Note: the PDK is modified. The flow below ran on IHP SG13G2 with a modified .lib file, in which the cells' delays, pin capacitances and power were randomly rescaled. The results are therefore not those of the original IHP SG13G2. The other PDK files (.lef, .gds, wire RC) are unchanged.

==> config.mk <==
export PLATFORM = ihp-sg13g2
export DESIGN_NAME = oled_spi_rx_flat
export DESIGN_NICKNAME = d
export VERILOG_FILES = /design/src/rtl/oled_pkg.sv /design/src/rtl/oled_if.sv /design/src/rtl/oled_byte_fifo.sv /design/src/rtl/oled_spi_rx.sv /design/src/flat_wrapper.sv
export SDC_FILE = /design/constraint.sdc
export NUM_CORES = 1
export LEC_CHECK = 0
export ABC_AREA = 1
export BUFFER_PORTS_ARGS = -buffer_cell sg13g2_buf_2
export CORE_MARGIN = 35
export CORE_UTILIZATION = 45
export CTS_CLUSTER_SIZE = 6
export DETAILED_ROUTE_END_ITERATION = 10
export GPL_ROUTABILITY_DRIVEN = 0
export LIB_FILES = /design/modified/sg13g2_stdcell_typ_1p20V_25C.lib
export PLACE_DENSITY = 0.68
export REMOVE_ABC_BUFFERS = 1
export SLEW_MARGIN = 30
export SYNTH_ARGS = -nofsm -noshare
export SYNTH_HDL_FRONTEND = slang
export SYNTH_HIERARCHICAL = 1
export SYNTH_SLANG_ARGS = --single-unit
==> constraint.sdc <==
create_clock -name clk -period 2.5 [get_ports clk]
set_input_delay 0.5 -clock clk [delete_from_list [all_inputs] [get_ports clk]]
set_output_delay 0.5 -clock clk [all_outputs]
set_load 0.005 [all_outputs]
==> src/rtl/oled_pkg.sv <==
// Shared types for the PMOD OLED SPI receiver: power states,
// byte width and the FIFO entry layout.
package oled_pkg;

    localparam int OLED_BYTE_W = 8;

    typedef enum logic [2:0] {
        OFF      = 3'd0,
        VDD_ON   = 3'd1,
        IN_RESET = 3'd2,
        READY    = 3'd3,
        DISPLAY  = 3'd4
    } pwr_state_t;

    typedef struct packed {
        logic                   dc;
        logic [OLED_BYTE_W-1:0] data;
    } fifo_entry_t;

endpackage

==> src/rtl/oled_if.sv <==
// PMOD OLED control/data lines. The SPI clock travels separately.
interface oled_if;
    logic cs;
    logic mosi;
    logic dc_c;
    logic res;
    logic vss_en;
    logic pmod_en;

    modport master (
        output cs, mosi, dc_c, res, vss_en, pmod_en
    );

    modport slave (
        input cs, mosi, dc_c, res, vss_en, pmod_en
    );
endinterface

==> src/rtl/oled_byte_fifo.sv <==
// Byte FIFO with a registered head; the output register is a view
// of the oldest entry, so capacity is DEPTH entries in total.
module oled_byte_fifo
    import oled_pkg::*;
#(
    parameter int DEPTH = 4
) (
    input  logic        clk,
    input  logic        rst,
    input  logic        push,
    input  fifo_entry_t push_entry,
    output logic        accepted,
    output logic        dropped,
    output logic        m_valid,
    input  logic        m_ready,
    output fifo_entry_t m_entry
);

    localparam int AW = $clog2(DEPTH);

    fifo_entry_t     mem [DEPTH];
    logic [AW-1:0]   rd_q;
    logic [AW-1:0]   wr_q;
    logic [AW:0]     cnt_q;
    logic [AW-1:0]   rd_d;
    logic [AW:0]     remain;
    logic            pop;
    logic            full;

    assign pop      = m_valid & m_ready;
    assign full     = (cnt_q == (AW+1)'(DEPTH));
    assign accepted = push & (~full | pop);
    assign dropped  = push & full & ~pop;
    assign rd_d     = rd_q + AW'(pop);
    assign remain   = cnt_q - (AW+1)'(pop);

    always_ff @(posedge clk) begin
        if (accepted) begin
            mem[wr_q] <= push_entry;
        end
    end

    // The head reloads from entries already stored, never from this
    // cycle's push, which keeps the write-to-valid delay fixed.
    always_ff @(posedge clk or posedge rst) begin
        if (rst) begin
            rd_q    <= '0;
            wr_q    <= '0;
            cnt_q   <= '0;
            m_valid <= 1'b0;
            m_entry <= '0;
        end else begin
            wr_q    <= wr_q + AW'(accepted);
            rd_q    <= rd_d;
            cnt_q   <= remain + (AW+1)'(accepted);
            m_valid <= (remain != '0);
            if (remain != '0) begin
                m_entry <= mem[rd_d];
            end
        end
    end

endmodule

==> src/rtl/oled_spi_rx.sv <==
// Slave-side SPI receiver and protocol checker for the PMOD OLED
// link: deserialiser, power-sequence tracker and byte FIFO.
module oled_spi_rx
    import oled_pkg::*;
#(
    parameter int SYNC_STAGES = 2,
    parameter int FIFO_DEPTH  = 4,
    parameter int RES_MIN_CYC = 8
) (
    input  logic        clk,
    input  logic        rst,
    input  logic        sclk,
    oled_if.slave       oled,
    output logic        m_valid,
    input  logic        m_ready,
    output logic [7:0]  m_data,
    output logic        m_dc,
    output pwr_state_t  pwr_state,
    output logic        err_partial,
    output logic        err_overflow,
    output logic        err_seq,
    output logic [15:0] byte_count
);

    localparam int I_SCLK = 0;
    localparam int I_CS   = 1;
    localparam int I_MOSI = 2;
    localparam int I_DC   = 3;
    localparam int I_RES  = 4;
    localparam int I_VSS  = 5;
    localparam int I_PMOD = 6;
    localparam int RCW    = $clog2(RES_MIN_CYC + 1);

    logic [6:0]   raw;
    logic [6:0]   sync_q [SYNC_STAGES];
    logic [6:0]   s;
    logic         sclk_prev;
    logic         cs_prev;
    logic         sclk_rise;
    logic         cs_rise;
    logic         hold;
    logic         byte_done;
    logic [7:0]   shift_q;
    logic [2:0]   bit_cnt;
    pwr_state_t   state_q;
    pwr_state_t   state_d;
    logic         fsm_err;
    logic [RCW-1:0] res_cnt;
    fifo_entry_t  push_entry;
    fifo_entry_t  head;
    logic         accepted;
    logic         dropped;
    logic         seq_byte;

    assign raw = {oled.pmod_en, oled.vss_en, oled.res,
                  oled.dc_c, oled.mosi, oled.cs, sclk};
    assign s   = sync_q[SYNC_STAGES-1];

    always_ff @(posedge clk or posedge rst) begin
        if (rst) begin
            for (int i = 0; i < SYNC_STAGES; i++) begin
                sync_q[i] <= '0;
            end
            sclk_prev <= 1'b0;
            cs_prev   <= 1'b0;
        end else begin
            sync_q[0] <= raw;
            for (int i = 1; i < SYNC_STAGES; i++) begin
                sync_q[i] <= sync_q[i-1];
            end
            sclk_prev <= s[I_SCLK];
            cs_prev   <= s[I_CS];
        end
    end

    assign sclk_rise = s[I_SCLK] & ~sclk_prev;
    assign cs_rise   = s[I_CS] & ~cs_prev;
    assign hold      = s[I_CS] | (state_q == OFF) | (state_q == IN_RESET);
    assign byte_done = sclk_rise & ~hold & (bit_cnt == 3'd7);

    assign push_entry.dc   = s[I_DC];
    assign push_entry.data = {shift_q[6:0], s[I_MOSI]};
    assign seq_byte = byte_done & ~(state_q inside {READY, DISPLAY});

    always_ff @(posedge clk or posedge rst) begin
        if (rst) begin
            shift_q     <= '0;
            bit_cnt     <= '0;
            err_partial <= 1'b0;
        end else begin
            err_partial <= cs_rise & (bit_cnt != 3'd0);
            if (hold) begin
                shift_q <= '0;
                bit_cnt <= '0;
            end else if (sclk_rise) begin
                shift_q <= {shift_q[6:0], s[I_MOSI]};
                bit_cnt <= bit_cnt + 3'd1;
            end
        end
    end

    always_comb begin
        state_d = state_q;
        fsm_err = 1'b0;
        if (s[I_VSS] && (state_q inside {OFF, VDD_ON, IN_RESET})) begin
            fsm_err = 1'b1;
        end
        if (!s[I_PMOD]) begin
            state_d = OFF;
        end else begin
            unique case (state_q)
                OFF: state_d = VDD_ON;
                VDD_ON: begin
                    if (!s[I_RES]) state_d = IN_RESET;
                end
                IN_RESET: begin
                    if (s[I_RES]) begin
                        if (res_cnt >= RCW'(RES_MIN_CYC)) begin
                            state_d = READY;
                        end else begin
                            state_d = VDD_ON;
                            fsm_err = 1'b1;
                        end
                    end
                end
                READY: begin
                    if (!s[I_RES])     state_d = IN_RESET;
                    else if (s[I_VSS]) state_d = DISPLAY;
                end
                DISPLAY: begin
                    if (!s[I_RES]) begin
                        state_d = IN_RESET;
                        fsm_err = 1'b1;
                    end else if (!s[I_VSS]) begin
                        state_d = READY;
                    end
                end
                default: state_d = OFF;
            endcase
        end
    end

    // Counts IN_RESET cycles seen with res low, saturating.
    always_ff @(posedge clk or posedge rst) begin
        if (rst) begin
            state_q      <= OFF;
            res_cnt      <= '0;
            err_seq      <= 1'b0;
            err_overflow <= 1'b0;
            byte_count   <= '0;
        end else begin
            state_q <= state_d;
            if (state_q != IN_RESET) begin
                res_cnt <= '0;
            end else if (!s[I_RES] && res_cnt != RCW'(RES_MIN_CYC)) begin
                res_cnt <= res_cnt + RCW'(1);
            end
            err_seq      <= err_seq | fsm_err | seq_byte;
            err_overflow <= err_overflow | dropped;
            byte_count   <= byte_count + 16'(accepted);
        end
    end

    oled_byte_fifo #(
        .DEPTH (FIFO_DEPTH)
    ) u_fifo (
        .clk        (clk),
        .rst        (rst),
        .push       (byte_done),
        .push_entry (push_entry),
        .accepted   (accepted),
        .dropped    (dropped),
        .m_valid    (m_valid),
        .m_ready    (m_ready),
        .m_entry    (head)
    );

    assign m_data    = head.data;
    assign m_dc      = head.dc;
    assign pwr_state = state_q;

endmodule
==> src/flat_wrapper.sv <==
// flat-port wrapper written by rule: the top's interface ports become plain ports
module oled_spi_rx_flat import oled_pkg::*;
#(
    parameter int SYNC_STAGES = 2,
    parameter int FIFO_DEPTH  = 4,
    parameter int RES_MIN_CYC = 8
)
  (clk, rst, sclk, m_valid, m_ready, m_data, m_dc, pwr_state, err_partial, err_overflow, err_seq, byte_count, oled_cs, oled_mosi, oled_dc_c, oled_res, oled_vss_en, oled_pmod_en);
  oled_if oled_i ();
  input  logic clk;
  input  logic rst;
  input  logic sclk;
  output logic m_valid;
  input  logic m_ready;
  output logic [7:0] m_data;
  output logic m_dc;
  output pwr_state_t pwr_state;
  output logic err_partial;
  output logic err_overflow;
  output logic err_seq;
  output logic [15:0] byte_count;
  input wire logic [$bits(oled_i.cs)-1:0] oled_cs;
  input wire logic [$bits(oled_i.mosi)-1:0] oled_mosi;
  input wire logic [$bits(oled_i.dc_c)-1:0] oled_dc_c;
  input wire logic [$bits(oled_i.res)-1:0] oled_res;
  input wire logic [$bits(oled_i.vss_en)-1:0] oled_vss_en;
  input wire logic [$bits(oled_i.pmod_en)-1:0] oled_pmod_en;
  assign oled_i.cs = oled_cs;
  assign oled_i.mosi = oled_mosi;
  assign oled_i.dc_c = oled_dc_c;
  assign oled_i.res = oled_res;
  assign oled_i.vss_en = oled_vss_en;
  assign oled_i.pmod_en = oled_pmod_en;
  oled_spi_rx #(.SYNC_STAGES(SYNC_STAGES), .FIFO_DEPTH(FIFO_DEPTH), .RES_MIN_CYC(RES_MIN_CYC)) u_core (.clk(clk), .rst(rst), .sclk(sclk), .oled(oled_i), .m_valid(m_valid), .m_ready(m_ready), .m_data(m_data), .m_dc(m_dc), .pwr_state(pwr_state), .err_partial(err_partial), .err_overflow(err_overflow), .err_seq(err_seq), .byte_count(byte_count));
endmodule
==> ihp-sg13g2_excerpts/config.mk <==
# Excerpt of ihp-sg13g2/config.mk
# The design's config.mk overrides what is set with ?=.
export DONT_USE_CELLS += \
sg13g2_lgcp_1 \
sg13g2_sighold \
sg13g2_slgcp_1 \
sg13g2_dfrbp_2
export IO_PLACER_V ?= Metal2
export IO_PLACER_H ?= Metal3
export CORE_MARGIN ?= 17.5
export PLACE_DENSITY ?= 0.65
export MIN_ROUTING_LAYER    ?= Metal2
export MAX_ROUTING_LAYER    ?= Metal5
==> ihp-sg13g2_excerpts/tech.lef <==
# Excerpt of ihp-sg13g2/lef/sg13g2_tech.lef
LAYER Metal1
  TYPE ROUTING ;
  DIRECTION HORIZONTAL ;
  PITCH 0.42 ;
  WIDTH 0.16 ;
END Metal1
LAYER Metal2
  TYPE ROUTING ;
  DIRECTION VERTICAL ;
  PITCH 0.48 ;
  WIDTH 0.20 ;
END Metal2
LAYER Metal3
  TYPE ROUTING ;
  DIRECTION HORIZONTAL ;
  PITCH 0.42 ;
  WIDTH 0.20 ;
END Metal3
LAYER Metal4
  TYPE ROUTING ;
  DIRECTION VERTICAL ;
  PITCH 0.48 ;
  WIDTH 0.20 ;
END Metal4
LAYER Metal5
  TYPE ROUTING ;
  DIRECTION HORIZONTAL ;
  PITCH 0.42 ;
  WIDTH 0.20 ;
END Metal5
# Excerpt of ihp-sg13g2/lef/sg13g2_stdcell.lef
SITE CoreSite
  CLASS CORE ;
  SIZE 0.48 BY 3.78 ;
END CoreSite
==> ihp-sg13g2_excerpts/setRC.tcl <==
# Excerpt of ihp-sg13g2/setRC.tcl
# kohm/um and pF/um, for estimates until the routed wires are extracted.
set_layer_rc -layer Metal2 -resistance 2.53519E-03 -capacitance 1.69121E-04
set_layer_rc -layer Metal3 -resistance 1.54329E-03 -capacitance 1.82832E-04
set_layer_rc -layer Metal4 -resistance 6.31424E-04 -capacitance 1.66454E-04
set_layer_rc -layer Metal5 -resistance 6.84051E-04 -capacitance 8.57431E-05
set_wire_rc -signal -resistance 2.07259E-03 -capacitance 1.73072E-04
set_wire_rc -clock -resistance 2.48603E-03 -capacitance 1.44812E-04
==> ihp-sg13g2_excerpts/modified/cells.lib <==
/* Modified .lib (not the original IHP SG13G2 values) */
/* An excerpt, not the whole library; the values are the modified ones that the flow read. Cells:
   for some kinds of gate, the type with the most instances after synthesis of the first run. It
   also covers part of the worst setup path after synthesis of the first run. Delay tables are given
   for some arcs of that path, cut to the rows and columns near its slews and loads. Further tables
   are examples, with their first few index points only. Other cells, attributes and tables are
   omitted. */
/* /design/modified/sg13g2_stdcell_typ_1p20V_25C.lib (modified) */
library (sg13g2_stdcell_typ_1p20V_25C) {
  delay_model : table_lookup;
  capacitive_load_unit (1,pf);
  leakage_power_unit : "1pW";
  time_unit : "1ns";
  voltage_unit : "1V";
  input_threshold_pct_fall : 50;
  input_threshold_pct_rise : 50;
  nom_voltage : 1.2;
  output_threshold_pct_fall : 50;
  output_threshold_pct_rise : 50;
  slew_lower_threshold_pct_fall : 20;
  slew_lower_threshold_pct_rise : 20;
  slew_upper_threshold_pct_fall : 80;
  slew_upper_threshold_pct_rise : 80;
  power_lut_template (POWER_7x7ds1) {
    variable_1 : input_transition_time;
    variable_2 : total_output_net_capacitance;
  }
  lu_table_template (TIMING_DELAY_7x7ds1) {
    variable_1 : input_net_transition;
    variable_2 : total_output_net_capacitance;
  }
  power_lut_template (passive_POWER_7x1ds1) {
    variable_1 : input_transition_time;
  }
  cell (sg13g2_a21oi_1) {
    area : 9.072;
    cell_leakage_power : 82.4234;
    pin (Y) {
      direction : "output";
      function : "!((A1*A2)+B1)";
      timing () {
        related_pin : "A1";
        timing_sense : negative_unate;
        timing_type : combinational;
        cell_rise (TIMING_DELAY_7x7ds1) {
          index_1 ("0.0186, 0.0966, 0.174");
          index_2 ("0.001, 0.0234");
          values ( \
            "0.0469102, 0.178703", \
            "0.0726478, 0.211162", \
            "0.0867366, 0.238452" \
          );
        }
      }
    }
    pin (A1) {
      direction : "input";
      capacitance : 0.00265225;
    }
    pin (A2) {
      direction : "input";
      capacitance : 0.00268355;
    }
    pin (B1) {
      direction : "input";
      capacitance : 0.0025329;
    }
  }
  cell (sg13g2_and3_1) {
    area : 12.7008;
    cell_leakage_power : 139.329;
    pin (X) {
      direction : "output";
      function : "(A*B*C)";
      timing () {
        related_pin : "A";
        timing_sense : positive_unate;
        timing_type : combinational;
        cell_rise (TIMING_DELAY_7x7ds1) {
          index_1 ("0.0186, 0.0966");
          index_2 ("0.001, 0.0234, 0.039");
          values ( \
            "0.112376, 0.206885, 0.261839", \
            "0.152125, 0.247273, 0.302586" \
          );
        }
      }
    }
    pin (A) {
      direction : "input";
      capacitance : 0.00200322;
    }
    pin (B) {
      direction : "input";
      capacitance : 0.00198638;
    }
    pin (C) {
      direction : "input";
      capacitance : 0.00199276;
    }
  }
  cell (sg13g2_buf_2) {
    area : 9.072;
    cell_leakage_power : 168.837;
    pin (X) {
      direction : "output";
      function : "A";
    }
    pin (A) {
      direction : "input";
      capacitance : 0.00235733;
    }
  }
  cell (sg13g2_buf_4) {
    area : 14.5152;
    pin (X) {
      direction : "output";
      function : "A";
      timing () {
        related_pin : "A";
        timing_sense : positive_unate;
        timing_type : combinational;
        cell_fall (TIMING_DELAY_7x7ds1) {
          index_1 ("0.0186, 0.0966");
          index_2 ("0.001, 0.0936, 0.156");
          values ( \
            "0.0886713, 0.179837, 0.230124", \
            "0.14178, 0.234378, 0.284887" \
          );
        }
      }
    }
    pin (A) {
      direction : "input";
      capacitance : 0.00333193;
    }
  }
  cell (sg13g2_dfrbpq_1) {
    area : 48.9888;
    cell_leakage_power : 250.153;
    pin (Q) {
      direction : "output";
      function : "IQ";
      timing () {
        related_pin : "CLK";
        timing_sense : non_unate;
        timing_type : rising_edge;
        cell_rise (TIMING_DELAY_7x7ds1) {
          index_1 ("0.0186, 0.0966");
          index_2 ("0.001, 0.0234, 0.039");
          values ( \
            "0.24541, 0.347843, 0.415849", \
            "0.304396, 0.407732, 0.47592" \
          );
        }
      }
    }
    pin (CLK) {
      direction : "input";
      capacitance : 0.00265889;
      internal_power () {
        rise_power (passive_POWER_7x1ds1) {
          index_1 ("0.0186, 0.0966, 0.174");
          values ( \
            "0.0121515, 0.0117266, 0.0117556" \
          );
        }
      }
    }
    pin (D) {
      direction : "input";
      capacitance : 0.00136284;
    }
    pin (RESET_B) {
      direction : "input";
      capacitance : 0.00488319;
    }
    ff (IQ,IQN) {
      clear : "RESET_B'";
      clocked_on : "CLK";
      next_state : "D";
    }
  }
  cell (sg13g2_inv_1) {
    area : 5.4432;
    cell_leakage_power : 62.3732;
    pin (Y) {
      direction : "output";
      function : "!(A)";
      timing () {
        related_pin : "A";
        timing_sense : negative_unate;
        timing_type : combinational;
        cell_rise (TIMING_DELAY_7x7ds1) {
          index_1 ("0.0186, 0.0966");
          index_2 ("0.001, 0.0234");
          values ( \
            "0.024472, 0.101027", \
            "0.0474017, 0.151581" \
          );
        }
      }
    }
    pin (A) {
      direction : "input";
      capacitance : 0.00263805;
    }
  }
  cell (sg13g2_nand2_1) {
    area : 7.2576;
    cell_leakage_power : 40.6228;
    pin (Y) {
      direction : "output";
      function : "!(A*B)";
      timing () {
        related_pin : "B";
        timing_sense : negative_unate;
        timing_type : combinational;
        cell_fall (TIMING_DELAY_7x7ds1) {
          index_1 ("0.0186, 0.0966");
          index_2 ("0.001, 0.0234");
          values ( \
            "0.0445273, 0.162782", \
            "0.0758119, 0.209626" \
          );
        }
      }
      internal_power () {
        related_pin : "B";
        rise_power (POWER_7x7ds1) {
          index_1 ("0.0186, 0.0966, 0.174");
          index_2 ("0.001, 0.0234");
          values ( \
            "0.00212915, 0.00229019", \
            "0.00196264, 0.0021416", \
            "0.00208962, 0.00207429" \
          );
        }
      }
    }
    pin (A) {
      direction : "input";
      capacitance : 0.00251076;
    }
    pin (B) {
      direction : "input";
      capacitance : 0.00259096;
    }
  }
  cell (sg13g2_nor2_1) {
    area : 7.2576;
    cell_leakage_power : 72.9727;
    pin (Y) {
      direction : "output";
      function : "!(A+B)";
    }
    pin (A) {
      direction : "input";
      capacitance : 0.00304068;
    }
    pin (B) {
      direction : "input";
      capacitance : 0.00291906;
    }
  }
  cell (sg13g2_nor2b_1) {
    area : 9.072;
    pin (Y) {
      direction : "output";
      function : "!(A+!B_N)";
      timing () {
        related_pin : "B_N";
        timing_sense : positive_unate;
        timing_type : combinational;
        cell_rise (TIMING_DELAY_7x7ds1) {
          index_1 ("0.0186, 0.0966");
          index_2 ("0.001, 0.0234, 0.039");
          values ( \
            "0.0948956, 0.268223, 0.386752", \
            "0.139166, 0.31282, 0.431714" \
          );
        }
      }
    }
    pin (A) {
      direction : "input";
      capacitance : 0.00292348;
    }
    pin (B_N) {
      direction : "input";
      capacitance : 0.00226593;
    }
  }
  cell (sg13g2_o21ai_1) {
    area : 9.072;
    cell_leakage_power : 62.0536;
    pin (Y) {
      direction : "output";
      function : "!((A1+A2)*B1)";
      timing () {
        related_pin : "A2";
        timing_sense : negative_unate;
        timing_type : combinational;
        cell_rise (TIMING_DELAY_7x7ds1) {
          index_1 ("0.0186, 0.0966");
          index_2 ("0.001, 0.0234");
          values ( \
            "0.0497112, 0.183909", \
            "0.0747128, 0.214193" \
          );
        }
      }
      internal_power () {
        related_pin : "B1";
        rise_power (POWER_7x7ds1) {
          index_1 ("0.0186, 0.0966");
          index_2 ("0.001, 0.0234, 0.039");
          values ( \
            "0.0012083, 0.00157471, 0.00156927", \
            "0.00109887, 0.00140631, 0.00143412" \
          );
        }
      }
    }
    pin (A1) {
      direction : "input";
      capacitance : 0.00232637;
    }
    pin (A2) {
      direction : "input";
      capacitance : 0.00230501;
    }
    pin (B1) {
      direction : "input";
      capacitance : 0.00221464;
    }
  }
  cell (sg13g2_or2_1) {
    area : 9.072;
    cell_leakage_power : 114.895;
    pin (X) {
      direction : "output";
      function : "(A+B)";
      timing () {
        related_pin : "A";
        timing_sense : positive_unate;
        timing_type : combinational;
        cell_rise (TIMING_DELAY_7x7ds1) {
          index_1 ("0.0186, 0.0966, 0.174");
          index_2 ("0.001, 0.0234");
          values ( \
            "0.0682037, 0.148033", \
            "0.113172, 0.193634", \
            "0.142171, 0.223685" \
          );
        }
      }
    }
    pin (A) {
      direction : "input";
      capacitance : 0.00224656;
    }
    pin (B) {
      direction : "input";
      capacitance : 0.00209038;
    }
  }
  cell (sg13g2_tiehi) {
    area : 7.2576;
    cell_leakage_power : 45.2916;
    pin (L_HI) {
      direction : "output";
      function : "1";
    }
  }
  cell (sg13g2_xnor2_1) {
    area : 14.5152;
    cell_leakage_power : 114.913;
    pin (Y) {
      direction : "output";
      function : "!(A^B)";
      timing () {
        related_pin : "A";
        timing_sense : non_unate;
        timing_type : combinational;
        cell_rise (TIMING_DELAY_7x7ds1) {
          index_1 ("0.0186, 0.0966");
          index_2 ("0.001, 0.0234");
          values ( \
            "0.0647314, 0.221834", \
            "0.097506, 0.260114" \
          );
        }
      }
    }
    pin (A) {
      direction : "input";
      capacitance : 0.00460987;
    }
    pin (B) {
      direction : "input";
      capacitance : 0.00417241;
    }
  }
}
Results with the modified .lib:
# [Yosys cells after proc, flatten, opt, wreduce, memory -nomap -nowiden]
# Memories as Yosys holds them, arrays and structs flattened. A register that Yosys moved wholly into a read port is not among the register bits.
# Index checks and enable logic that the tools add are counted.
[word_totals] reg_bits=60 ramBits=36 input_bits=10 output_inout_bits=32 elab_cells=93 mem_count=1
[mem_list] memory="u_core.u_fifo.mem" depth=4 width=9 rd=1 rd_ports_with_merged_regs=1 write_ports=1 line_no="oled_byte_fifo.sv:21" rtl="fifo_entry_t mem [DEPTH];"
[classes] add_sub_neg=7 magnitude_cmp=1 n_eq_ne=12 muxes=23 bitwise=22 reduce_logical=11
[ops] cell="3-bit 2-to-1 mux" count=9
[ops] cell="16-bit by 1-bit adder with 16-bit output" count=1
[ops] cell="3-bit case mux with 5 select lines" count=1
[ops] cell="7-bit 2-to-1 mux" count=2
[ops] cell="4-bit inequality test (second input constant)" count=3
[ops] cell="1-bit bitwise AND" count=10
[ops] cell="3-bit == test (second input constant)" count=3
[ops] cell="3-bit nonzero test" count=3
[ops] cell="4-bit 2-to-1 mux" count=2
[ops] cell="1-bit 2-to-1 mux" count=7
[ops] cell="3-bit by 2-bit == test with 1-bit output (second input constant)" count=2
[ops] cell="3-bit inequality test (second input constant)" count=2
[ops] cell="1-bit inverter" count=6
[ops] cell="1-bit OR" count=6
[ops] cell="2-bit nonzero test" count=3
[ops] cell="2-bit by 1-bit adder with 2-bit output" count=2
[ops] cell="4-bit by 1-bit adder with 4-bit output (second input constant)" count=1
[ops] cell="4-bit greater-or-equal comparator (second input constant)" count=1
[ops] cell="4-bit AND reduction" count=1
[ops] cell="3-bit by 1-bit adder with 3-bit output" count=1
[ops] cell="3-bit by 1-bit adder with 3-bit output (second input constant)" count=1
[ops] cell="3-bit by 1-bit == test with 1-bit output (second input constant)" count=1
[ops] cell="3-bit zero test" count=1
[ops] cell="3-bit by 2-bit inequality test with 1-bit output (second input constant)" count=1
[ops] cell="other kinds (5)" count=6

# [Longest topological paths before layout]
# Gate-level depths: netlist of the first run.
[depth] word_depth=10 ltp_mapped=15 ltp_nobuf=14

# [Cells and area by module]
# The synthesis of the first run kept the hierarchy.
[modules_own_cells] mod="oled_byte_fifo" n_inst=1 cells_per_inst=294 area_each_um2=4539.6 seq_area_each_um2=2596.4
[modules_own_cells] mod="oled_spi_rx" n_inst=1 cells_per_inst=189 area_each_um2=3739.4 seq_area_each_um2=2547.4

# [Worst setup path before layout of the first run]
# OpenSTA, ideal clock, no wires.
[synth_timing] path_kind="reg-to-reg" from="reg u_core.sync_q, in the netlist u_core/s[0]" to="reg u_core.byte_count[15]" arrival_ns=2.513 required_time_ns=2.306 path_slack_ns=-0.207 path_stages_with_launch=16 path_buffers=1 path_cell_list="dfrbpq_1 > nor2b_1 > nand4_1 > nor2_1 > o21ai_1 > buf_4 > inv_1 > nand2_2 > nor3_2 > nand4_1 > nor3_2 > nand4_1 > nor3_2 > nand2_2 > o21ai_1 > nand2_1"
[synth_via] elab_chain_len=5
[synth_rtl] item="start: declaration" line_no="oled_spi_rx.sv:35" rtl="logic [6:0] sync_q [SYNC_STAGES];"
[synth_rtl] item="start signal: indexed assignment" line_no="oled_spi_rx.sv:69" rtl="sync_q[i] <= sync_q[i-1];"
[synth_rtl] item="1-bit bitwise AND" line_no="oled_spi_rx.sv:76" rtl="assign sclk_rise = s[I_SCLK] & ~sclk_prev;"
[synth_rtl] item="1-bit bitwise AND (2 in a row)" line_no="oled_spi_rx.sv:79" rtl="assign byte_done = sclk_rise & ~hold & (bit_cnt == 3'd7);"
[synth_rtl] item="named net u_core.byte_done" line_no="oled_spi_rx.sv:42" rtl="logic byte_done;"
[synth_rtl] item="1-bit bitwise AND" line_no="oled_byte_fifo.sv:32" rtl="assign accepted = push & (~full | pop);"
[synth_rtl] item="named net u_core.accepted" line_no="oled_spi_rx.sv:51" rtl="logic accepted;"
[synth_rtl] item="16-bit by 1-bit adder with 16-bit output" line_no="oled_spi_rx.sv:160" rtl="byte_count <= byte_count + 16'(accepted);"
[synth_rtl] item="end signal: assignment" line_no="oled_spi_rx.sv:160"
[synth_rtl] item="end: declaration" line_no="oled_spi_rx.sv:22" rtl="output logic [15:0] byte_count"
# The timed path passes the listed nets, and every way through them passes these cells.
# A chain may end at the register's enable or synchronous reset.

# [Worst setup path in the final report of the first run]
# Same ends and word-level chain as after synthesis.

# [Use of the excerpt's cells after synthesis of the first run]
[synth_cells_by_type] cell="dfrbpq_1" count=105 total_area_um2=5143.8
[synth_cells_by_type] cell="inv_1" count=89 total_area_um2=484.4
[synth_cells_by_type] cell="o21ai_1" count=84 total_area_um2=762.0
[synth_cells_by_type] cell="nand2_1" count=71 total_area_um2=515.3
[synth_cells_by_type] cell="a21oi_1" count=34 total_area_um2=308.4
[synth_cells_by_type] cell="nor2_1" count=25 total_area_um2=181.4
[synth_cells_by_type] cell="xnor2_1" count=14 total_area_um2=203.2
[synth_cells_by_type] cell="nor2b_1" count=6 total_area_um2=54.4
[synth_cells_by_type] cell="buf_2" count=3 total_area_um2=27.2
[synth_cells_by_type] cell="buf_4" count=1 total_area_um2=14.5
[synth_cells_by_type] cell="and3_1" count=1 total_area_um2=12.7
[synth_cells_by_type] cell="or2_1" count=1 total_area_um2=9.1
[synth_cells_by_type] cell="tiehi" count=1 total_area_um2=7.3
[synth_cells_by_type] cell="other types (14)" count=48 total_area_um2=555.2
[synth_cells_by_type] cell="total" count=483 total_area_um2=8279.1

# [Slew, load and delay along the worst setup path after synthesis of the first run]
# OpenSTA, ideal clock, no wires.
[synth_launch] path_kind="reg-to-reg" launch_clock_arrival_ns=0.0000
[synth_path_arcs] cell="dfrbpq_1" arc="CLK -> Q" edges="rise -> rise" in_slew_ns=0.0000 load_cap_pF=0.0036 arc_delay_ns=0.2434 out_arrival_ns=0.2434
[synth_path_arcs] cell="nor2b_1" arc="B_N -> Y" edges="rise -> rise" in_slew_ns=0.0429 load_cap_pF=0.0196 arc_delay_ns=0.2524 out_arrival_ns=0.4958
[synth_path_arcs] cell="nand4_1" arc="A -> Y" edges="rise -> fall" in_slew_ns=0.2344 load_cap_pF=0.0048 arc_delay_ns=0.1890 out_arrival_ns=0.6848
[synth_path_arcs] cell="nor2_1" arc="B -> Y" edges="fall -> rise" in_slew_ns=0.1560 load_cap_pF=0.0075 arc_delay_ns=0.1511 out_arrival_ns=0.8359
[synth_path_arcs] cell="o21ai_1" arc="B1 -> Y" edges="rise -> fall" in_slew_ns=0.1338 load_cap_pF=0.0032 arc_delay_ns=0.0585 out_arrival_ns=0.8944
[synth_path_arcs] cell="buf_4" arc="A -> X" edges="fall -> fall" in_slew_ns=0.0438 load_cap_pF=0.0257 arc_delay_ns=0.1302 out_arrival_ns=1.0246
[synth_path_arcs] cell="inv_1" arc="A -> Y" edges="fall -> rise" in_slew_ns=0.0498 load_cap_pF=0.0097 arc_delay_ns=0.0677 out_arrival_ns=1.0924
[synth_path_arcs] cell="nand2_2" arc="A -> Y" edges="rise -> fall" in_slew_ns=0.0625 load_cap_pF=0.0117 arc_delay_ns=0.0836 out_arrival_ns=1.1760
[synth_path_arcs] cell="nor3_2" arc="C -> Y" edges="fall -> rise" in_slew_ns=0.0704 load_cap_pF=0.0150 arc_delay_ns=0.1665 out_arrival_ns=1.3424
[synth_path_arcs] cell="nand4_1" arc="A -> Y" edges="rise -> fall" in_slew_ns=0.1773 load_cap_pF=0.0117 arc_delay_ns=0.2526 out_arrival_ns=1.5951
[synth_path_arcs] cell="nor3_2" arc="C -> Y" edges="fall -> rise" in_slew_ns=0.2292 load_cap_pF=0.0124 arc_delay_ns=0.1995 out_arrival_ns=1.7946
[synth_path_arcs] cell="nand4_1" arc="A -> Y" edges="rise -> fall" in_slew_ns=0.1855 load_cap_pF=0.0117 arc_delay_ns=0.2555 out_arrival_ns=2.0501
[synth_path_arcs] cell="nor3_2" arc="C -> Y" edges="fall -> rise" in_slew_ns=0.2310 load_cap_pF=0.0148 arc_delay_ns=0.2168 out_arrival_ns=2.2669
[synth_path_arcs] cell="nand2_2" arc="A -> Y" edges="rise -> fall" in_slew_ns=0.2038 load_cap_pF=0.0063 arc_delay_ns=0.1033 out_arrival_ns=2.3702
[synth_path_arcs] cell="o21ai_1" arc="A2 -> Y" edges="fall -> rise" in_slew_ns=0.0774 load_cap_pF=0.0027 arc_delay_ns=0.0790 out_arrival_ns=2.4492
[synth_path_arcs] cell="nand2_1" arc="B -> Y" edges="rise -> fall" in_slew_ns=0.0611 load_cap_pF=0.0014 arc_delay_ns=0.0637 out_arrival_ns=2.5129
[synth_capture] arrival_ns=2.5129 required_time_ns=2.3060 path_slack_ns=-0.2069

Results with the modified .lib:
==> results of run 1 <==
## placed cells by master, fill, tap and decap left out, drive strengths merged
master  count
nor3       14
buf       113
inv        97
xor2        5
nand4       4
nor2       25
nor2b       8
tiehi      36
a221oi      1
nand3       7
nand2      76
a21oi      34
nand2b      2
dfrbpq    105
xnor2      14
a22oi       1
o21ai      84
and3        1
or2         1
and2        1
## layer usage
| layer | up-vias | routed length [um] |
|---|---|---|
| Metal1 | 1881 | - |
| Metal2 | 1454 | 7090 |
| Metal3 | 34 | 5850 |
| Metal4 | 0 | 123 |
| Metal5 | - | 0 |
## cell families after synthesis
kind of cell | share of synthesized area
buf+inv | 0.0732
other cells | 0.000877
flops | 0.621
compound gates | 0.132
xor+xnor | 0.0333
simple gates | 0.139
## stage by stage
step | hold WS, ns | setup WS, ns
after global placement | 0.295 | 0.108
after detailed placement | 0.297 | -0.0611
after floorplan | 0.292 | -0.483
after global routing | 0.0827 | -0.160
final | 0.137 | 0.0689
after CTS | 0.118 | -0.00491
## sequential cells by signal (all words and copies together), names as in the netlist, 2 cells and up
| name | flops |
|---|---|
| u_core/res_cnt | 4 |
| u_core/shift_q | 7 |
| u_core/u_fifo/wr_q | 2 |
| u_core/sync_q | 7 |
| u_core/bit_cnt | 3 |
| u_core/s | 7 |
| u_core/u_fifo/rd_q | 2 |
| u_core/u_fifo/m_entry | 9 |
| u_core/u_fifo/cnt_q | 3 |
| u_core/u_fifo/mem | 36 |
| u_core/pwr_state | 3 |
| u_core/byte_count | 16 |
## Yosys cell counts (3+ instances only)
cell      count  area share
nand2_2       5      0.0066
nor3_2        5      0.0099
a21oi_1      34       0.037
dfrbpq_1    105        0.62
buf_2         3      0.0033
o21ai_1      84       0.092
nor2b_1       6      0.0066
buf_1         3      0.0026
xnor2_1      14       0.025
nor3_1        9      0.0099
nand4_1       4      0.0053
nor2_1       25       0.022
inv_1        89       0.059
xor2_1        5      0.0088
nand2_1      71       0.062
nand3_1       7      0.0077
## worst reg2reg max path, stage delays in order (launching register included)
cell and delay (ns):
dfrbpq_1 0.31, nor2b_2 0.18, nand4_1 0.20, nor2_2 0.15
o21ai_1 0.09, inv_2 0.06, nand2_2 0.07, nor3_2 0.12
nand4_1 0.22, nor3_2 0.15, nand4_1 0.22, nor3_2 0.24
nand2_2 0.12, o21ai_1 0.09, nand2_1 0.07
## what timing repair did
item                                    CTS  global route
hold buffers                              0             0
setup buffers                             6             1
gates resized for setup                   3             0
endpoints found under the setup margin    2             7
pin swaps                                 2             2
## where the power goes
| group | internal, mW | switching [mW] |
|---|---|---|
| logic | 0.283 | 0.397 |
| clock network | 0.558 | 0.376 |
| registers | 2.68 | 0.0645 |
| total | 3.53 | 0.838 |
## area by class of cell
class,count,area (um2),share of cell area
clock buffer,17,392,0.0407
clock inverter,7,38.1,0.00395
inverter,90,497,0.0516
multi-input combinational,278,2530,0.263
sequential,105,5140,0.534
tie,36,261,0.0271
timing repair buffer,96,773,0.0802
## path summary, 6_finish.rpt
path / from / endpoint / slack, ns / depth (start not counted)
max in group asynchronous: rst / u_core/sync_q[7] / 1.31 / 4
worst min-delay path: oled_pmod_en / u_core/sync_q[13] / 0.14 / 1
worst min register to register: u_core/sync_q[9] / u_core/s[2] / 0.32 / 0
worst max-delay path: u_core/s[0] / u_core/byte_count[15] / 0.07 / 14
min in group asynchronous: rst / u_core/u_fifo/rd_q[1] / 0.49 / 2
worst max register to register: u_core/s[0] / u_core/byte_count[15] / 0.07 / 14
==> results.md, run 1 <==
- Clock tree from TritonCTS: built
- Yosys cell types: 27
- Die H: 206 um
- Placed Area: 0.00916 mm2
- Final setup viols: 0
- Max Clk Rate: 411 MHz
- Pin count of the biggest net entering global routing: 17
- Chip width: 206 um
- Buf+Inv Stages, Crit Path: 1
- Metal2 Usage GRT: 0.100
- Longest Clk Path Bufs: 2
- DR vias: 3369
- Final min period: 2.43 ns
- Row cnt: 35
- Clock root cell: buf_4
- Die area: 0.0423 mm2
- 1st-iter DRT viols: 114
- Layout Utilization: 0.538
- Static leakage: 421 nW
- Synthesized area: 0.00828 mm2
- Primary FF master, synth: dfrbpq_1
- Final WL: 13.1 mm
- CP top delay family: simple AND/OR/NAND/NOR gates
- Synth warn: 5
- PwrDens: 453 mW/mm2
- Clock Latency Late Sink: 0.49 ns
- Worst clock skew: 0.00363 ns
- Drt first pass iters: 4
- Grt Metal4 use: 0
- RSZ-0062 raised after global routing: true
- CP Max Fanout: 4
- Final net count: 634
- Area Growth Syn to Fin: 16.4%
- Input/output buffers: 41
- Total power draw: 4.36 mW
- Max Cap Violations: 0
- GRT overflow: 0
- Hold Vio Cnt, Final: 0
- Worst path slowest cell: dfrbpq_1
- Crit end category: flop
- Failing checks: fanout limit
- Worst Max-Slew Pin Slew: 0.353 ns
- N_diodes: 0
- CP Launch Type: flop
- Gr usage total: 0.0420
- Number of fill cells: 1013
- Relative slew slack: 0.859
- Tapcell Cnt: 0
- Cell area after layout: 0.00963 mm2
- Fin crit share: 0.972
- Total negative setup slack: 0 ns
- WL per Instance: 20.8 um
- Most Crowded Layer GR: Metal2
- Post-route ant nets: 0
- Worst vdd ir: 11.3 mV
- Max incr delay on CP: 0.31 ns
- Post-route non-filler standard cell count: 629
- Initial Utilization: 0.462
- Syn Area/Cell: 17.1 um2
- Worst min path class: primary input to flop
- Post-synthesis sequential area ratio: 0.621
- Worst-path clk slew: 0.06 ns
- Mapped Cells: 483
- H-tree depth: 4
- CP Cell Sequence: nor2b_2 > nand4_1 > nor2_2 > o21ai_1 > inv_2 > nand2_2 > nor3_2 > nand4_1 > nor3_2 > nand4_1 > nor3_2 > nand2_2 > o21ai_1 > nand2_1
- Critical setup path kind: flop to flop
- Vias in the first global route: 3544
- CP arrival: 2.74 ns
- Vias per Instance: 5.36
- Worst endpoint required time: 2.81 ns
- Number of synthesized register bits: 105
- Area of the core: 0.0179 mm2
- Status: complete, but fails checks
- DP Cell Count: 600
- Final Slew Violations: 0
- Max-fanout violation count: 1
- Clock sink count: 105
- TritonCTS buffer count: 17
- Share of layout cells above drive strength 1: 0.119
- Detailed placer's ending HPWL: 10.3 mm
- Post-route DRC: 0
- First-pass GRT wire length: 20.8 mm
- Metal3 Use GR: 0.0706
- Initial antenna violation count: 0
- I/O pins: 42
Note: power is estimated with default switching activity, not from simulation.
==> run 2, diff against run 1 <==
--- a/config.mk
+++ b/config.mk
@@ -8,12 +8,11 @@
 export ABC_AREA = 1
 export BUFFER_PORTS_ARGS = -buffer_cell sg13g2_buf_2
 export CORE_MARGIN = 35
-export CORE_UTILIZATION = 45
+export CORE_UTILIZATION = 35
 export CTS_CLUSTER_SIZE = 6
 export DETAILED_ROUTE_END_ITERATION = 10
 export GPL_ROUTABILITY_DRIVEN = 0
 export LIB_FILES = /design/modified/sg13g2_stdcell_typ_1p20V_25C.lib
-export PLACE_DENSITY = 0.68
 export REMOVE_ABC_BUFFERS = 1
 export SLEW_MARGIN = 30
 export SYNTH_ARGS = -nofsm -noshare
Results with the modified .lib:
==> run 2 against run 1 <==
Effect of this change:
- the flow still finishes with violations (fanout limit)
- combinational power is essentially flat
- sequential share of layout area shrank 1.6 points
- utilization decreased by 9.9 points
- critical path depth down 1
- die area grew 18%
- critical endpoint is now u_core/byte_count[13]
- largest power group unchanged
- via count grew 1.3%
- setup slack gained 0.014 ns
- clock-buffer cell count did not move
- clock skew up 0.0098 ns
==> results.md, run 2 (same netlist as run 1, synthesis figures left out) <==
- # hold bufs at CTS: 0 (unchanged)
- Worst vdd ir: 8.47 mV (was 11.3 mV)
- Sw Ratio: 0.185 (was 0.192)
- Die area: 0.0501 mm2 (was 0.0423 mm2)
- Row cnt: 39 (was 35)
- Register share of total power: 0.553 (was 0.630)
- Worst-path clk slew: 0.04 ns (was 0.06 ns)
- Crit. Startpoint: u_core/s[0] (unchanged)
- N_diodes: 0 (unchanged)
- Area Growth Syn to Fin: 20.1% (was 16.4%)
- Worst clock skew: 0.0135 ns (was 0.00363 ns)
- Largest register by flop count: u_core/u_fifo/mem (unchanged)
- I/O pins: 42 (unchanged)
- Area of the core: 0.0226 mm2 (was 0.0179 mm2)
- Critical setup path kind: flop to flop (unchanged)
- Internal Power: 4.07 mW (was 3.53 mW)
- GRT overflow: 0 (unchanged)
- Metal3 wire length: 6.37 mm (was 5.85 mm)
- Max-fanout violation count: 1 (unchanged)
- Clock power frac: 0.311 (was 0.214)
- Final setup viols: 0 (unchanged)
- Worst R2R Path Depth: 13 (was 14)
- Initial Utilization: 0.366 (was 0.462)
- Detailed placer's ending HPWL: 10.6 mm (was 10.3 mm)
- Hold_ws: 0.205 ns (was 0.137 ns)
- Crit end category: flop (unchanged)
- Crit Reg-Reg Startpoint: u_core/s[0] (unchanged)
- Total power draw: 4.99 mW (was 4.36 mW)
- Relative slew slack: 0.868 (was 0.859)
- Worst endpoint required time: 2.72 ns (was 2.81 ns)
- Clock tree from TritonCTS: built (unchanged)
- Max reg flops: 36 (unchanged)
- Cell area after layout: 0.00994 mm2 (was 0.00963 mm2)
- Static leakage: 646 nW (was 421 nW)
- Pin count of the biggest net entering global routing: 17 (unchanged)
- Hold Vio Cnt, Final: 0 (unchanged)
- Post-route ant nets: 0 (unchanged)
- Share of layout cells above drive strength 1: 0.119 (about the same)
- Chip width: 224 um (was 206 um)
- Final WL: 13.3 mm (was 13.1 mm)
- First-pass GRT wire length: 21.3 mm (was 20.8 mm)
- H-tree depth: 4 (unchanged)
- Setup crit end: u_core/byte_count[13] (was u_core/byte_count[15])
- Largest regs: u_core/u_fifo/mem: 36 flops, u_core/byte_count: 16 flops, u_core/u_fifo/m_entry: 9 flops (unchanged)
- WL per Instance: 21.4 um (was 20.8 um)
- Tapcell Cnt: 0 (unchanged)
- Final net count: 627 (was 634)
- CP arrival: 2.64 ns (was 2.74 ns)
- WL Metal2: 6.74 mm (was 7.09 mm)
- Vias per Instance: 5.49 (was 5.36)
- CP Max Fanout: 4 (unchanged)
- Longest Clk Path Bufs: 2 (unchanged)
- Clock sink count: 105 (unchanged)
- Fin crit share: 0.967 (was 0.972)
- Failing checks: fanout limit (unchanged)
- Initial antenna violation count: 0 (unchanged)
- Final Slew Violations: 0 (unchanged)
- Worst Max-Slew Pin Slew: 0.330 ns (was 0.353 ns)
- Worst min path class: primary input to flop (unchanged)
- Hold path cells: 1 (unchanged)
- Max Cap Violations: 0 (unchanged)
- DR vias: 3413 (was 3369)
- Gr usage total: 0.0364 (was 0.0420)
- Die H: 224 um (was 206 um)
- Clock root cell: buf_8 (was buf_4)
- Commonest non-fill, non-tap cells in the layout: 105 x dfrbpq_1, 95 x inv_1, 84 x o21ai_1, 71 x nand2_1, 48 x buf_1 (was 105 x dfrbpq_1, 95 x inv_1, 84 x o21ai_1, 71 x nand2_1, 54 x buf_1)
- TritonCTS buffer count: 17 (unchanged)
- Switching power: 0.924 mW (was 0.838 mW)
- Vias in the first global route: 3492 (was 3544)
- Metal4 wire length: 215 um (was 123 um)
- CP Launch Type: flop (unchanged)
- Drt first pass iters: 4 (unchanged)
- Input/output buffers: 41 (unchanged)
- Post-route DRC: 0 (unchanged)
- 1st-iter DRT viols: 135 (was 114)
- Clock Latency Late Sink: 0.43 ns (was 0.49 ns)
- Commonest non-fill, non-tap cell in the layout: dfrbpq_1 (unchanged)
- Status: complete, but fails checks (unchanged)
- Max Clk Rate: 414 MHz (was 411 MHz)
- RSZ-0062 raised after global routing: true (unchanged)
- FF-to-FF setup slack: 0.08 ns (was 0.07 ns)
- Reg2reg end: u_core/byte_count[13] (was u_core/byte_count[15])
- Placed Area: 0.00911 mm2 (was 0.00916 mm2)
- Final min period: 2.42 ns (was 2.43 ns)
- PwrDens: 502 mW/mm2 (was 453 mW/mm2)
- Comb pwr share: 0.136 (was 0.156)
- Layout Utilization: 0.439 (was 0.538)
[run 2: cell types whose count changed in the layout (fill, tap and decap cells not counted)]
cell and change:
buf_16 +16, buf_8 -15, buf_1 -6, buf_2 -1
buf_4 -1
[run 2: layout make-up]
| cell class | count | area, um2 |
|---|---|---|
| sequential | 105 | 5140 |
| inverter | 90 | 497 |
| fill | 1362 | 12700 |
| tie | 36 | 261 |
| timing repair buffer | 89 | 720 |
| clock inverter | 7 | 38.1 |
| clock buffer | 17 | 749 |
| multi-input combinational | 278 | 2530 |
[run 2: per-layer routing]
layer   up-vias  GRT usage  share of wire
Metal1     1861          -              -
Metal2     1502     0.0842           0.51
Metal3       50     0.0632           0.48
Metal4        0  0.0000844          0.016
Metal5        -          0              0
[run 2: worst max-delay path, stage by stage, from the launching register on]
cell and delay [ns]:
dfrbpq_1 0.29, nor2b_2 0.16, nand4_1 0.18, nor2_2 0.12
o21ai_1 0.08, inv_2 0.05, nand2_2 0.08, nor3_2 0.13
nand4_1 0.21, nor3_2 0.16, nand4_1 0.23, nor3_2 0.24
buf_1 0.17, xor2_1 0.12
[run 2: worst min path at each step]
stage | startpoint | slack (ns) | to
CTS | oled_res | 0.18 | u_core/sync_q[11]
global route | oled_res | 0.16 | u_core/sync_q[11]
detailed placement | u_core/sync_q[13] | 0.29 | u_core/s[6]
floorplan | u_core/sync_q[7] | 0.29 | u_core/s[0]
global placement | u_core/sync_q[11] | 0.29 | u_core/s[4]
finish | oled_res | 0.21 | u_core/sync_q[11]
[run 2: stage by stage]
stage	cells	setup TNS [ns]	setup slack, ns
after floorplan	509	-2.03	-0.483
after CTS	618	0	0.0116
after global routing	622	-0.378	-0.160
after detailed placement	594	0	0.0292
final	622	0	0.0828
after global placement	594	0	0.113
[run 2: timing repair]
| action | CTS | global route |
|---|---|---|
| endpoints found under the setup margin | 0 | 6 |
| setup buffers | 0 | 5 |
| resized for setup | 0 | 3 |
[run 2: power by group through the flow]
stage	Sequential [mW]	Combinational, mW	Clock [mW]
finish	2.76	0.680	1.55
global route	2.77	0.789	1.65
CTS	2.76	0.690	1.59
detailed placement	2.79	0.683	0
global placement	2.79	0.668	0
floorplan	2.78	0.414	0
==> run 3, diff against run 2 <==
--- a/config.mk
+++ b/config.mk
@@ -12,6 +12,7 @@
 export CTS_CLUSTER_SIZE = 6
 export DETAILED_ROUTE_END_ITERATION = 10
 export GPL_ROUTABILITY_DRIVEN = 0
+export HOLD_SLACK_MARGIN = 0.05
 export LIB_FILES = /design/modified/sg13g2_stdcell_typ_1p20V_25C.lib
 export REMOVE_ABC_BUFFERS = 1
 export SLEW_MARGIN = 30
==> constraint.sdc (replaced) <==
create_clock -name clk -period 2.7 [get_ports clk]
set_input_delay 0.54 -clock clk [delete_from_list [all_inputs] [get_ports clk]]
set_output_delay 0.54 -clock clk [all_outputs]
set_load 0.005 [all_outputs]
Results with the modified .lib:
==> run 3 against run 2 <==
Effect of this change:
- cell count grew 0.32%
- largest power group unchanged
- sequential power fell by 7.6%
- clock-buffer cell count unchanged
- the flow still finishes with violations (fanout limit)
- non-clock buffer count grew 2
- fmax shrank 7.6%
- register-to-register slack about the same
- global-route usage hardly changed
- critical path depth stayed put
- largest cell class unchanged
- highest routed layer unchanged
==> results.md, run 3 (same netlist as run 1, synthesis figures left out) <==
- Status: complete, but fails checks (unchanged)
- Failing checks: fanout limit (unchanged)
- Critical setup path kind: flop to flop (unchanged)
- Max incr delay on CP: 0.29 ns (about the same)
- PwrDens: 465 mW/mm2 (was 502 mW/mm2)
- Gr usage total: 0.0368 (was 0.0364)
- CP top delay family: simple AND/OR/NAND/NOR gates (unchanged)
- TritonCTS buffer count: 17 (unchanged)
- CP arrival: 2.84 ns (was 2.64 ns)
- Post-route ant nets: 0 (unchanged)
- Max-fanout violation count: 1 (unchanged)
- Clock root cell: buf_8 (unchanged)
- Buf+Inv Stages, Crit Path: 2 (unchanged)
- Worst Max-Slew Pin Slew: 0.327 ns (was 0.330 ns)
- Detailed placer's ending HPWL: 10.7 mm (was 10.6 mm)
- Clock tree from TritonCTS: built (unchanged)
- Final setup viols: 0 (unchanged)
- N_diodes: 0 (unchanged)
- 1st-iter DRT viols: 168 (was 135)
- CP Cell Sequence: nor2b_2 > nand4_1 > nor2_1 > o21ai_1 > inv_2 > nand2_2 > nor3_2 > nand4_1 > nor3_2 > nand4_1 > nor3_2 > buf_1 > xor2_1 (was nor2b_2 > nand4_1 > nor2_2 > o21ai_1 > inv_2 > nand2_2 > nor3_2 > nand4_1 > nor3_2 > nand4_1 > nor3_2 > buf_1 > xor2_1)
- Commonest non-fill, non-tap cells in the layout: 105 x dfrbpq_1, 95 x inv_1, 84 x o21ai_1, 71 x nand2_1, 48 x buf_1 (unchanged)
- Final net count: 629 (was 627)
- Area of the core: 0.0226 mm2 (unchanged)
- Clock Latency Late Sink: 0.42 ns (was 0.43 ns)
- Post-route DRC: 0 (unchanged)
- Share of layout cells above drive strength 1: 0.120 (was 0.119)
- Relative slew slack: 0.869 (was 0.868)
- Worst path slowest cell: nand4_1 (was dfrbpq_1)
- Worst min path class: primary input to flop (unchanged)
- Max reg flops: 36 (unchanged)
- Initial Utilization: 0.366 (unchanged)
- Chip width: 224 um (unchanged)
- Clock sink count: 105 (unchanged)
- Final min period: 2.61 ns (was 2.42 ns)
- Row cnt: 39 (unchanged)
- Layout Utilization: 0.440 (was 0.439)
- Hold Vio Cnt, Final: 0 (unchanged)
- H-tree depth: 4 (unchanged)
- Worst clock skew: 0.00643 ns (was 0.0135 ns)
- # hold bufs at CTS: 0 (unchanged)
- Vias per Instance: 5.46 (was 5.49)
- Largest register by flop count: u_core/u_fifo/mem (unchanged)
- Static leakage: 647 nW (was 646 nW)
- GRT overflow: 0 (unchanged)
- Pin count of the biggest net entering global routing: 17 (unchanged)
- Worst vdd ir: 6.52 mV (was 8.47 mV)
- Placed Area: 0.00910 mm2 (was 0.00911 mm2)
- Die area: 0.0501 mm2 (unchanged)
- Final WL: 13.6 mm (was 13.3 mm)
- Hold_ws: 0.244 ns (was 0.205 ns)
- DR vias: 3405 (was 3413)
- Largest regs: u_core/u_fifo/mem: 36 flops, u_core/byte_count: 16 flops, u_core/u_fifo/m_entry: 9 flops (unchanged)
- Cell area after layout: 0.00995 mm2 (was 0.00994 mm2)
- CP Max Fanout: 4 (unchanged)
- Max Clk Rate: 382 MHz (was 414 MHz)
- I/O pins: 42 (unchanged)
- Max Cap Violations: 0 (unchanged)
- Vias in the first global route: 3416 (was 3492)
- Crit end category: flop (unchanged)
- CP Launch Type: flop (unchanged)
- Die H: 224 um (unchanged)
- Commonest non-fill, non-tap cell in the layout: dfrbpq_1 (unchanged)
- RSZ-0062 raised after global routing: true (unchanged)
- Initial antenna violation count: 0 (unchanged)
- Worst-path clk slew: 0.04 ns (about the same)
- Tapcell Cnt: 0 (unchanged)
- Post-route setup slack: 0.0853 ns (was 0.0828 ns)
- Number of fill cells: 1369 (was 1362)
- First-pass GRT wire length: 21.7 mm (was 21.3 mm)
- Input/output buffers: 41 (unchanged)
- Area Growth Syn to Fin: 20.2% (was 20.1%)
- DP Worst Slack: 0.116 ns (was 0.0292 ns)
- WL per Instance: 21.9 um (was 21.4 um)
- Worst endpoint required time: 2.93 ns (was 2.72 ns)
- Fin crit share: 0.968 (was 0.967)
- Final Slew Violations: 0 (unchanged)
- Drt first pass iters: 4 (unchanged)
- Longest Clk Path Bufs: 2 (unchanged)
==> run 3: worst paths after layout <==
kind                                    from                        to  slack [ns]  depth (start not counted)
max in group asynchronous                rst  u_core/u_fifo/m_entry[7]        1.40                          4
hold / removal                       oled_cs          u_core/sync_q[8]        0.24                          1
hold reg to reg            u_core/sync_q[10]               u_core/s[3]        0.31                          0
setup / recovery                 u_core/s[0]     u_core/byte_count[13]        0.09                         13
setup reg to reg                 u_core/s[0]     u_core/byte_count[13]        0.09                         13
min in group asynchronous                rst      u_core/byte_count[0]        0.57                          2
==> run 3: power breakdown <==
| part | switching (mW) | internal (mW) |
|---|---|---|
| sequential | 0.0630 | 2.49 |
| combinational | 0.377 | 0.253 |
| clock | 0.421 | 1.02 |
==> run 3: metal layers <==
| metal | routed length, um | up-vias | global-route usage |
|---|---|---|---|
| Metal3 | 6300 | 61 | 0.0630 |
| Metal4 | 325 | 0 | 0 |
| Metal2 | 7010 | 1476 | 0.0866 |
| Metal1 | - | 1868 | - |
| Metal5 | 0 | - | 0 |
==> run 3: through the flow <==
step                TNS (ns)  power (mW)  cells
finish                     0        4.62    624
global route          -0.314        4.84    624
CTS                        0        4.67    615
detailed placement         0        3.22    591
global placement           0        3.20    591
floorplan             -0.877        2.96    509
==> run 3: final cells by class <==
cell class	count	area, um2	share of cell area
Clock buffer	17	749	0.0753
Clock inverter	7	38.1	0.00383
Inverter	90	497	0.0499
Multi-Input combinational cell	278	2530	0.254
Sequential cell	105	5140	0.517
Tie cell	36	261	0.0262
Timing Repair Buffer	91	738	0.0742
==> run 3: what timing repair did <==
action	in CTS	in global routing
gates resized for setup	0	2
endpoints found under the setup margin	0	4
setup buffers	0	9
